===== config.mk =====
export PLATFORM = asap7
export DESIGN_NAME = dec_lane_status
export DESIGN_NICKNAME = d
export VERILOG_FILES = /design/src/rtl/dec_lane_status.sv
export SDC_FILE = /design/constraint.sdc
export NUM_CORES = 1
export LEC_CHECK = 0
export ABC_CLOCK_PERIOD_IN_PS = 1050
export BUFFER_PORTS_ARGS = -buffer_cell BUFx2_ASAP7_75t_R
export CAP_MARGIN = 20
export CORE_MARGIN = 1
export CORE_UTILIZATION = 45
export CORNER = BC
export DETAILED_ROUTE_END_ITERATION = 8
export PLACE_DENSITY = 0.68
export REMOVE_ABC_BUFFERS = 1
export SYNTH_ARGS = -nofsm -noshare
export SYNTH_HDL_FRONTEND = slang
export SYNTH_SLANG_ARGS = --single-unit

===== constraint.sdc =====
# times in ps, capacitances in fF
create_clock -name clk -period 1050 [get_ports clk]
set_clock_uncertainty 15 [all_clocks]
set_input_delay 157.5 -clock clk [delete_from_list [all_inputs] [get_ports clk]]
set_output_delay 157.5 -clock clk [all_outputs]
set_load 5 [all_outputs]

===== src/rtl/dec_lane_status.sv =====
// Per-lane 8b/10b receive status: merges sub-decoder flags, tracks running disparity,
// counts bad symbols and runs a comma-based sync FSM. Every lane is fully independent.
module dec_lane_status #(
  parameter int NUM_LANES  = 4,
  parameter int ERR_CNT_W  = 16,
  parameter int ACQ_COMMAS = 3,
  parameter int ERR_LIMIT  = 4,
  parameter int GOOD_RUN   = 8
) (
  input  logic                           clk,
  input  logic                           reset_n,
  input  logic [NUM_LANES-1:0]           in_valid,
  input  logic [10*NUM_LANES-1:0]        sym,
  input  logic [8*NUM_LANES-1:0]         data,
  input  logic [NUM_LANES-1:0]           code_err_lo,
  input  logic [NUM_LANES-1:0]           code_err_hi,
  input  logic [NUM_LANES-1:0]           kout_lo,
  input  logic [NUM_LANES-1:0]           kout_hi,
  input  logic                           cnt_clear,
  output logic [NUM_LANES-1:0]           out_valid,
  output logic [NUM_LANES-1:0]           kout,
  output logic [NUM_LANES-1:0]           code_err,
  output logic [NUM_LANES-1:0]           disp_err,
  output logic [NUM_LANES-1:0]           rdisp,
  output logic [NUM_LANES-1:0]           sync,
  output logic [NUM_LANES-1:0]           sync_lost,
  output logic [ERR_CNT_W*NUM_LANES-1:0] err_cnt
);

  localparam int AW = $clog2(ACQ_COMMAS + 1);
  localparam int CW = $clog2(ERR_LIMIT + 1);
  localparam int RW = $clog2(GOOD_RUN + 1);
  localparam logic [AW-1:0] ACQ_LAST    = AW'(ACQ_COMMAS - 1);
  localparam logic [CW-1:0] CREDIT_LAST = CW'(ERR_LIMIT - 1);
  localparam logic [RW-1:0] RUN_LAST    = RW'(GOOD_RUN - 1);

  typedef enum logic {ACQ, SYNC} state_t;

  for (genvar i = 0; i < NUM_LANES; i++) begin : g_lane
    state_t                 state_q, state_d;
    logic [AW-1:0]          acq_q, acq_d;
    logic [CW-1:0]          credit_q, credit_d;
    logic [RW-1:0]          run_q, run_d;
    logic [ERR_CNT_W-1:0]   cnt_q, cnt_d;
    logic                   rd_q, rd_d;
    logic                   ov_q, ov_d, k_q, k_d, ce_q, ce_d, de_q, de_d, sl_q, sl_d;
    logic [3:0]             ones;
    logic                   pos, neg, illegal, bad, comma;

    // Symbol classification, disparity tracking and the sync FSM next-state logic.
    always_comb begin
      ones    = 4'($countones(sym[10*i +: 10]));
      pos     = (ones == 4'd6);
      neg     = (ones == 4'd4);
      illegal = (ones != 4'd5) && !pos && !neg;

      ov_d = in_valid[i];
      k_d  = in_valid[i] & (kout_lo[i] | kout_hi[i]);
      ce_d = in_valid[i] & (code_err_lo[i] | code_err_hi[i] | illegal);
      de_d = in_valid[i] & ((pos & rd_q) | (neg & ~rd_q));

      rd_d = rd_q;
      if (in_valid[i] && pos)      rd_d = 1'b1;
      else if (in_valid[i] && neg) rd_d = 1'b0;

      bad   = ce_d | de_d;
      comma = k_d & (data[8*i +: 8] == 8'hBC) & ~bad;

      // Clear wins over a same-cycle increment; the increment is simply lost.
      cnt_d = cnt_q;
      if (cnt_clear)                 cnt_d = '0;
      else if (bad && cnt_q != '1)   cnt_d = cnt_q + ERR_CNT_W'(1);

      state_d  = state_q;
      acq_d    = acq_q;
      credit_d = credit_q;
      run_d    = run_q;
      sl_d     = 1'b0;
      if (in_valid[i]) begin
        case (state_q)
          ACQ: begin
            if (!comma) begin
              acq_d = '0;
            end else if (acq_q == ACQ_LAST) begin
              state_d  = SYNC;
              acq_d    = '0;
              credit_d = '0;
              run_d    = '0;
            end else begin
              acq_d = acq_q + AW'(1);
            end
          end
          SYNC: begin
            if (bad) begin
              run_d = '0;
              if (credit_q == CREDIT_LAST) begin
                state_d  = ACQ;
                acq_d    = '0;
                credit_d = '0;
                sl_d     = 1'b1;
              end else begin
                credit_d = credit_q + CW'(1);
              end
            end else if (run_q == RUN_LAST) begin
              run_d = '0;
              if (credit_q != '0) credit_d = credit_q - CW'(1);
            end else begin
              run_d = run_q + RW'(1);
            end
          end
          default: state_d = ACQ;
        endcase
      end
    end

    always_ff @(posedge clk) begin
      if (!reset_n) begin
        state_q  <= ACQ;
        acq_q    <= '0;
        credit_q <= '0;
        run_q    <= '0;
        cnt_q    <= '0;
        rd_q     <= 1'b0;
        ov_q     <= 1'b0;
        k_q      <= 1'b0;
        ce_q     <= 1'b0;
        de_q     <= 1'b0;
        sl_q     <= 1'b0;
      end else begin
        state_q  <= state_d;
        acq_q    <= acq_d;
        credit_q <= credit_d;
        run_q    <= run_d;
        cnt_q    <= cnt_d;
        rd_q     <= rd_d;
        ov_q     <= ov_d;
        k_q      <= k_d;
        ce_q     <= ce_d;
        de_q     <= de_d;
        sl_q     <= sl_d;
      end
    end

    assign out_valid[i] = ov_q;
    assign kout[i]      = k_q;
    assign code_err[i]  = ce_q;
    assign disp_err[i]  = de_q;
    assign rdisp[i]     = rd_q;
    assign sync[i]      = (state_q == SYNC);
    assign sync_lost[i] = sl_q;
    assign err_cnt[ERR_CNT_W*i +: ERR_CNT_W] = cnt_q;
  end

endmodule


==> flow_summary_export.csv, run 1 <==
group,metric,value,unit
outcome,status,"finished, final reports clean",
setup_path,r2r-start,"g_lane[0].cnt_q[2]$_SDFFE_PP0P_",
grt,grt_max_degree,58,
sta,setup_violations,0,
floorplanning,dieArea,310,um2
sta,drv_slew,0,
sta,holdWs,21.2,ps
clocking,insertion_delay,62,ps
cells_and_area,antennaDiodeCount,0,
yosys,synth_seq_cells,128,
floorplanning,start_util,45.7,%
yosys,synth_ff_type,"DFFHQNx1",
setup_path,cp_data_arrival_time,609,ps
clocking,hold_buffers,0,
floorplanning,die_w,17.6,um
setup_path,cp.required,1084,ps
setup_path,path_cells,"BUFx2, FAx1, FAx1, INVx1, FAx1, AND2x2, FAx1, XNOR2x2, AND4x1, AOI21x1, OR3x1, XNOR2x2, AND2x2",
clocking,clock-sinks,128,
setup_path,reg2reg_to,"g_lane[0].cnt_q[10]$_SDFFE_PP0P_",
setup_path,rr_worst_depth,6,
sta,worstMarginPinSlew,160,ps
sta,setup_tns,0,ps
yosys,yosysWarnings,1,
clocking,ctsResizeCount,0,
sta,fin_crit,574,ps
drt,vias,7663,
yosys,synth_top_area_share,34.1,%
yosys,synth_top_cell_by_area,"DFFHQNx1",
power_and_ir_drop,p_leak,81.4,nW
yosys,synth.area.top_cells,"DFFHQNx1 34%, INVx1 7.3%, AND3x1 4.8%",
floorplanning,core.rowCount,57,
clocking,cts-buffers-inserted,17,
hold_path,hold_path_startpoint,"g_lane[0].run_q[2]$_SDFFE_PN0P_",
sta,hold_viol,0,
hold_path,holdPathEnd,"g_lane[0].run_q[2]$_SDFFE_PN0P_",
drt,ant_nets,0,
sta,grt_setup_unrepaired,"no",
drt,routedWlPerCell,1.70,um
drt,drt-total-wl,1980,um
yosys,synthTopCellsByCount,"182 x INVx1, 128 x DFFHQNx1, 60 x AND3x1, 56 x BUFx2, 47 x OR3x1",
setup_path,setup.worst_path.start_class,"primary input",
yosys,netlist_area,109,um2
yosys,seq_area_frac_synth,34.1,%
yosys,synthArstFlopShare,0,%
grt,grt_pass1_vias,7347,
setup_path,worst-path-buf-inv,2,
setup_path,critPathTopFamily,"adder cells",
sta,slew_headroom,50.0,%
setup_path,crit_top_cell,"FAx1",
clocking,cts_root_buf,"BUFx4",
drt,drc_errors,0,
hold_path,worstHoldPathType,"reg2reg",
job,maxCapViolCount,0,
setup_path,crit_path_end_kind,"flip-flop",
cells_and_area,drive_gt1_share,37.1,%
cells_and_area,nets,1154,
drt,vias_per_cell,6.59,
setup_path,crit_fanout,17,
placement,dpl.hpwl,1540,um
yosys,synth_most_common_cell,"INVx1",
clocking,cts_tree,"done",
power_and_ir_drop,ir_drop,1.60,mV
placement,port_buffers,186,
placement,finalWeightedCongestion,0.543,
setup_path,cpMaxStageDelayCell,"FAx1",
floorplanning,io-pin-count,187,
floorplanning,core_area,239,um2
clocking,clk_transition_reported_paths,12,ps
setup_path,max_stage_delay,58,ps
yosys,netlist_instances,895,
clocking,htree_levels,4,
clocking,cts_setup_buffers,0,
drt,drt_iter0_markers,115,
power_and_ir_drop,p_per_area,4570,nW/um2
yosys,synth_area_per_cell,0.122,um2
cells_and_area,syn2layout_area_growth,16.8,%
grt,grt-ovfl-total,0,
setup_path,r2r_slack,793,ps
drt,first_pass_iters,3,
grt,grt_pass1_wl,3230,um
grt,gr-usage-all-layers,7.81,%
hold_path,worstHoldPathCells,1,
sta,period_share,54.7,%
sta,fmax,1.74,GHz
setup_path,crit_type,"in2reg",
clocking,clockBufferDepth,2,
yosys,synth_cell_types,43,
floorplanning,die_h,17.6,um
## power breakdown
| group | switching (W) | internal (W) | total, W |
|---|---|---|---|
| Clock | 0.0000826 | 0.000165 | 0.000247 |
| Combinational | 0.0000733 | 0.0000680 | 0.000141 |
| Sequential | 0.00000348 | 0.000192 | 0.000195 |
## registers in the layout, summed over array words and instances, names as in the netlist
name	count
g_lane.rd_q	4
g_lane.cnt_q	64
g_lane.ce_q	4
g_lane.credit_q	12
g_lane.de_q	4
g_lane.k_q	4
g_lane.sl_q	4
g_lane.run_q	16
g_lane.ov_q	4
g_lane.state_q	4
g_lane.acq_q	8
## cells in the final DEF, fill, tap and decap left out, types with 20 or more instances in the layout
| cell | n |
|---|---|
| OR3x1 | 47 |
| NOR2x1 | 24 |
| OR4x1 | 20 |
| OAI21x1 | 32 |
| XNOR2x2 | 30 |
| OA21x2 | 28 |
| BUFx2 | 187 |
| NAND2x1 | 30 |
| INVx1 | 182 |
| AOI21x1 | 21 |
| FAx1 | 24 |
| OA211x2 | 29 |
| DFFHQNx1 | 128 |
| AND2x2 | 44 |
| AND3x1 | 60 |
## stage by stage
stage,instance area (um2),total power (W),util [%],cells,worst slack [ps]
after floorplan,104,0.000318,-,829,457
after global placement,121,0.000342,50.7,1130,417
after detailed placement,121,0.000343,50.7,1130,412
after CTS,128,0.000588,53.4,1162,479
after global routing,128,0.000599,53.4,1162,461
final,128,0.000584,53.4,1162,476
## worst register-to-register path, stage delays in order, from the launching register on
cell and delay (ps):
DFFHQNx1 47, OR5x1 46, OR4x1 35, OR4x1 42
NAND2x2 23, OR3x1 21, AND3x2 21
## per-layer routing
metal	track usage, %	wire [um]
M7	0	0
M6	0	0
M5	2.08	71
M4	3.85	217
M3	14.6	877
M2	18.0	809
## how the worst max path moves through the flow
stage          slack, ps                               to  startpoint  cells past startpoint
5_1_grt              461  g_lane[3].cnt_q[7]$_SDFFE_PP0P_     sym[30]                     13
3_5_place_dp         412  g_lane[3].cnt_q[7]$_SDFFE_PP0P_     sym[30]                     13
3_3_place_gp         417  g_lane[3].cnt_q[7]$_SDFFE_PP0P_     sym[30]                     13
4_1_cts              479  g_lane[3].cnt_q[7]$_SDFFE_PP0P_     sym[30]                     13
2_1_floorplan        457  g_lane[3].cnt_q[7]$_SDFFE_PP0P_     sym[30]                     12
6_report             476  g_lane[3].cnt_q[7]$_SDFFE_PP0P_     sym[30]                     13
## cell families after synthesis
| group | Yosys count | synth area share, % |
|---|---|---|
| adder cells (fa/ha/maj) | 24 | 4.48 |
| flip-flops | 128 | 34.1 |
| AO/OA/AOI/OAI | 154 | 17.0 |
| AND/OR/NAND/NOR | 295 | 25.7 |
| XOR/XNOR | 45 | 6.66 |
| buffers and inverters | 249 | 12.0 |
## cell type report
type                    count  area (um2)
clock buffers              26        5.92
clock inverters             6       0.569
fillers                  1308         112
inverters                 183        8.02
multi-input cells         518        59.0
flip-flops and latches    128        37.3
well taps                 114        3.32
repair buffers            187        13.6
(Power assumes the default switching activity.)
==> run 2, diff against run 1 <==
- ABC_CLOCK_PERIOD_IN_PS: 1050 -> 495
- PLACE_DENSITY: 0.68 -> 0.71
- clock period: 1050 -> 495 ps (I/O delays scaled with it)
==> flow_summary_export.csv, run 2 (synthesized netlist as in run 1, its figures left out) <==
group,metric,value,unit
outcome,status,"finished, final reports clean",
clocking,cts-buffers-inserted,17,
clocking,cts_setup_buffers,0,
floorplanning,die_h,17.6,um
cells_and_area,antennaDiodeCount,0,
cells_and_area,syn2layout_area_growth,18.3,%
clocking,ctsResizeCount,0,
placement,pre_cts_ws,-11.2,ps
sta,grt_setup_unrepaired,"no",
clocking,clock-sinks,128,
sta,holdWs,13.4,ps
drt,drt-total-wl,2030,um
drt,ant_nets,0,
sta,hold_viol,0,
power_and_ir_drop,p_per_area,9490,nW/um2
clocking,cts_tree,"done",
drt,first_pass_iters,4,
sta,drv_slew,0,
clocking,hold_buffers,0,
floorplanning,core.rowCount,57,
grt,grt_pass1_wl,3300,um
clocking,clockBufferDepth,2,
floorplanning,io-pin-count,187,
drt,drc_errors,0,
cells_and_area,drive_gt1_share,38.5,%
setup_path,cp_data_arrival_time,476,ps
grt,grt_max_degree,58,
grt,grt-ovfl-total,0,
placement,port_buffers,186,
cells_and_area,largest_reg_flops,64,
sta,setup_slack,50.9,ps
floorplanning,start_util,45.7,%
sta,setup_tns,0,ps
setup_path,max_stage_delay,50,ps
placement,dpl.hpwl,1590,um
cells_and_area,top_register,"g_lane.cnt_q",
clocking,htree_levels,4,
power_and_ir_drop,ir_drop,3.40,mV
setup_path,cpMaxStageDelayCell,"FAx1",
clocking,cts_root_buf,"BUFx4",
sta,fmax,2.25,GHz
drt,vias_per_cell,6.60,
sta,setup_violations,0,
sta,worstMarginPinSlew,165,ps
job,maxCapViolCount,0,
sta,slew_headroom,48.3,%
floorplanning,core_area,239,um2
drt,drt_iter0_markers,171,
setup_path,crit_top_cell,"FAx1",
power_and_ir_drop,power,0.00123,W
clocking,insertion_delay,62,ps
placement,finalWeightedCongestion,0.542,
setup_path,crit_path_end_kind,"flip-flop",
setup_path,setup.worst_path.start_class,"primary input",
cells_and_area,final_common_cell,"BUFx2",
cells_and_area,largestRegisters,"g_lane.cnt_q x64, g_lane.run_q x16, g_lane.credit_q x12",
grt,grt_pass1_vias,7599,
sta,fin_crit,444,ps
cells_and_area,mostFrequentLayoutCells,"189 x BUFx2, 182 x INVx1, 128 x DFFHQNx1, 60 x AND3x1, 47 x OR3x1",
setup_path,crit_type,"in2reg",
power_and_ir_drop,p_leak,82.8,nW
grt,gr-usage-all-layers,7.99,%
drt,vias,7832,
clocking,clk_transition_reported_paths,12,ps
hold_path,worstHoldPathType,"in2reg",
cells_and_area,fin_util,54.1,%
cells_and_area,nets,1178,
floorplanning,dieArea,310,um2
sta,period_share,89.7,%
floorplanning,die_w,17.6,um
drt,routedWlPerCell,1.71,um
setup_path,path_cells,"BUFx2, INVx1, FAx1, INVx1, FAx1, INVx1, FAx1, AND2x2, FAx1, XOR2x2, OR4x1, OA21x2, OR5x1, OAI21x1, AND3x1",
setup_path,cp.required,527,ps
setup_path,crit_fanout,19,
[run 2: changes by cell type in the layout (fill, tap and decap cells not counted)]
cell / delta
BUFx2: +2
BUFx4f: +2
BUFx3: +20
BUFx24: -1
BUFx6f: +4
BUFx12: -2
INVx3: +2
INVx6: -1
INVx5: -2
[run 2: power breakdown]
| group | total (W) | internal [W] | switching, W |
|---|---|---|---|
| clock | 0.000472 | 0.000307 | 0.000165 |
| sequential | 0.000415 | 0.000407 | 0.00000749 |
| combinational | 0.000340 | 0.000176 | 0.000165 |
[run 2: final timing paths]
path | from | end | slack [ps] | cells after the start
max | sym[27] | g_lane[2].cnt_q[4]$_SDFFE_PP0P_ | 51 | 15
min | kout_hi[0] | g_lane[0].k_q$_SDFF_PN0_ | 13 | 2
max reg2reg | g_lane[0].cnt_q[2]$_SDFFE_PP0P_ | g_lane[0].cnt_q[10]$_SDFFE_PP0P_ | 232 | 6
min reg2reg | g_lane[0].run_q[2]$_SDFFE_PN0P_ | g_lane[0].run_q[2]$_SDFFE_PN0P_ | 22 | 1
[run 2: routing by layer]
| layer | global-route usage [%] | wire [um] | share of wire (%) | vias up |
|---|---|---|---|---|
| M5 | 2.46 | 81 | 4.0 | 0 |
| M1 | - | - | - | 3220 |
| M2 | 17.7 | 783 | 39 | 4100 |
| M3 | 15.7 | 959 | 47 | 407 |
| M7 | 0 | 0 | 0 | - |
| M6 | 0 | 0 | 0 | 0 |
| M4 | 3.35 | 205 | 10 | 105 |
[run 2: layout make-up]
class	count	area [um2]
tap	114	3.32
sequential	128	37.3
fill	1282	110
timing repair buffer	211	16.0
multi-input combinational	518	59.0
inverter	183	8.02
clock inverter	5	0.394
clock buffer	27	5.39
[run 2: stage by stage]
stage | cell area [um2] | instances
after floorplan | 104 | 829
after global placement | 124 | 1154
after detailed placement | 124 | 1154
after CTS | 129 | 1186
after global routing | 129 | 1186
final | 129 | 1186
[run 2: worst max-delay path, delay by kind of cell]
kind            cells  cell delay (ps)
fa+ha+maj           4              166
buf+inv             4               44
simple gates        4              118
xor+xnor            1               25
compound gates      2               42
==> run 3, diff against run 2 <==
- CTS_BUF_LIST: unset -> BUFx4_ASAP7_75t_R BUFx8_ASAP7_75t_R
==> flow_summary_export.csv, run 3 (synthesized netlist as in run 1, its figures left out) <==
group,metric,value,unit
setup_path,max_stage_delay,50,ps
floorplanning,start_util,45.7,%
sta,setup_violations,0,
cells_and_area,largestRegisters,"g_lane.cnt_q x64, g_lane.run_q x16, g_lane.credit_q x12",
drt,drc_errors,0,
cells_and_area,drive_gt1_share,38.5,%
clocking,ctsResizeCount,0,
drt,routedWlPerCell,1.72,um
outcome,status,"finished, final reports clean",
sta,slew_headroom,49.7,%
floorplanning,io-pin-count,187,
setup_path,cpMaxStageDelayCell,"FAx1",
setup_path,path_cells,"BUFx2, INVx1, FAx1, INVx1, FAx1, INVx1, FAx1, AND2x2, FAx1, XOR2x2, OR4x1, OA21x2, OR5x1, OAI21x1, AND3x1",
clocking,cts_root_buf,"BUFx4",
setup_path,crit_type,"in2reg",
floorplanning,core_area,239,um2
sta,period_share,90.0,%
cells_and_area,regArea,37.3,um2
cells_and_area,mostFrequentLayoutCells,"186 x BUFx2, 182 x INVx1, 128 x DFFHQNx1, 60 x AND3x1, 47 x OR3x1",
drt,first_pass_iters,3,
drt,vias_per_cell,6.59,
power_and_ir_drop,power,0.00111,W
grt,grt_max_degree,58,
sta,fmax,2.25,GHz
power_and_ir_drop,p_sw,0.000330,W
clocking,clk_transition_reported_paths,14,ps
power_and_ir_drop,p_int,0.000775,W
drt,drt-total-wl,2030,um
cells_and_area,largest_reg_flops,64,
placement,pre_cts_ws,-11.2,ps
placement,port_buffers,186,
grt,grt_pass1_wl,3290,um
sta,fin_crit,445,ps
power_and_ir_drop,combPwrFrac,30.8,%
job,maxCapViolCount,0,
floorplanning,die_w,17.6,um
clocking,cts_tree,"done",
drt,drt_iter0_markers,197,
power_and_ir_drop,p_per_area,8640,nW/um2
clocking,cts_setup_buffers,0,
cells_and_area,final_common_cell,"BUFx2",
setup_path,cp.required,525,ps
placement,placed_area,124,um2
sta,drv_slew,0,
drt,wl_m4,195,um
sta,grt_setup_unrepaired,"no",
clocking,cts-buffers-inserted,17,
cells_and_area,syn2layout_area_growth,16.9,%
drt,drt-m2-wl,789,um
setup_path,crit_path_end_kind,"flip-flop",
sta,setup_slack,49.7,ps
cells_and_area,fin_area,128,um2
power_and_ir_drop,sequentialPowerShare,37.5,%
grt,grt_pass1_vias,7609,
cells_and_area,multi_input_area,59.0,um2
clocking,insertion_delay,58,ps
setup_path,crit_fanout,19,
power_and_ir_drop,p_sw_share,29.9,%
sta,worstMarginPinSlew,161,ps
placement,dpl.hpwl,1590,um
floorplanning,core.rowCount,57,
power_and_ir_drop,clkPwrFrac,31.8,%
setup_path,cp_data_arrival_time,475,ps
hold_path,worstHoldPathType,"in2reg",
cells_and_area,top_register,"g_lane.cnt_q",
clocking,clockBufferDepth,2,
drt,m3_length,966,um
grt,grt-ovfl-total,0,
sta,hold_viol,0,
drt,ant_nets,0,
setup_path,setup.worst_path.start_class,"primary input",
cells_and_area,antennaDiodeCount,0,
clocking,htree_levels,4,
grt,gr-usage-all-layers,7.98,%
floorplanning,die_h,17.6,um
floorplanning,dieArea,310,um2
clocking,clock-sinks,128,
cells_and_area,n_fill_cell,1285,
clocking,hold_buffers,0,
power_and_ir_drop,p_leak,81.0,nW
power_and_ir_drop,ir_drop,2.79,mV
drt,vias,7821,
placement,finalWeightedCongestion,0.542,
drt,routed.top_layer,"M5",
cells_and_area,nets,1178,
setup_path,crit_top_cell,"FAx1",
==> run 3: cell types whose count changed in the layout (fill, tap and decap cells not counted) <==
cell    change
BUFx24      -2
BUFx8      +18
INVx2       +3
BUFx12      -3
BUFx4       +3
BUFx4f      -2
INVx4       +2
BUFx10     -16
BUFx2       -3
==> run 3: worst paths after layout <==
kind,slack [ps],end,cells past startpoint,start
max,50,g_lane[2].cnt_q[4]$_SDFFE_PP0P_,15,sym[27]
min reg2reg,22,g_lane[0].run_q[2]$_SDFFE_PN0P_,1,g_lane[0].run_q[2]$_SDFFE_PN0P_
max reg2reg,232,g_lane[0].cnt_q[10]$_SDFFE_PP0P_,6,g_lane[0].cnt_q[2]$_SDFFE_PP0P_
min,17,g_lane[0].k_q$_SDFF_PN0_,2,kout_hi[0]
==> run 3: stage by stage <==
stage	TNS, ps	utilization (%)	std cells	hold slack, ps
6_report	0	53.4	1186	16.9
3_5_place_dp	-205	51.7	1154	21.2
3_3_place_gp	-14.0	51.7	1154	21.1
4_1_cts	0	53.4	1186	14.8
5_1_grt	0	53.4	1186	12.2
2_1_floorplan	-115	-	829	19.9
==> run 3: final cells by class <==
class	count	share of cell area, %
Clock buffer	22	2.78
Tap cell	114	2.60
Clock inverter	10	0.581
Multi-Input combinational cell	518	46.1
Timing Repair Buffer	211	12.5
Inverter	183	6.27
Sequential cell	128	29.2
==> run 3: critical path: cells and delay by family <==
family / cells / cell delay [ps]
compound gates: 2 / 42
xor+xnor: 1 / 25
fa+ha+maj: 4 / 166
buf+inv: 4 / 44
simple gates: 4 / 118
==> run 3: power groups by stage <==
stage	Clock [W]	Sequential, W	Combinational, W
after floorplan	0	0.000426	0.000249
after global placement	0	0.000427	0.000338
after detailed placement	0	0.000427	0.000342
after CTS	0.000354	0.000414	0.000342
after global routing	0.000367	0.000414	0.000355
final	0.000351	0.000414	0.000340
==> run 3: per-layer routing <==
metal	up-vias	GRT usage (%)
M6	0	0
M3	408	15.8
M1	3218	-
M5	0	2.46
M7	-	0
M2	4087	17.6
M4	108	3.27
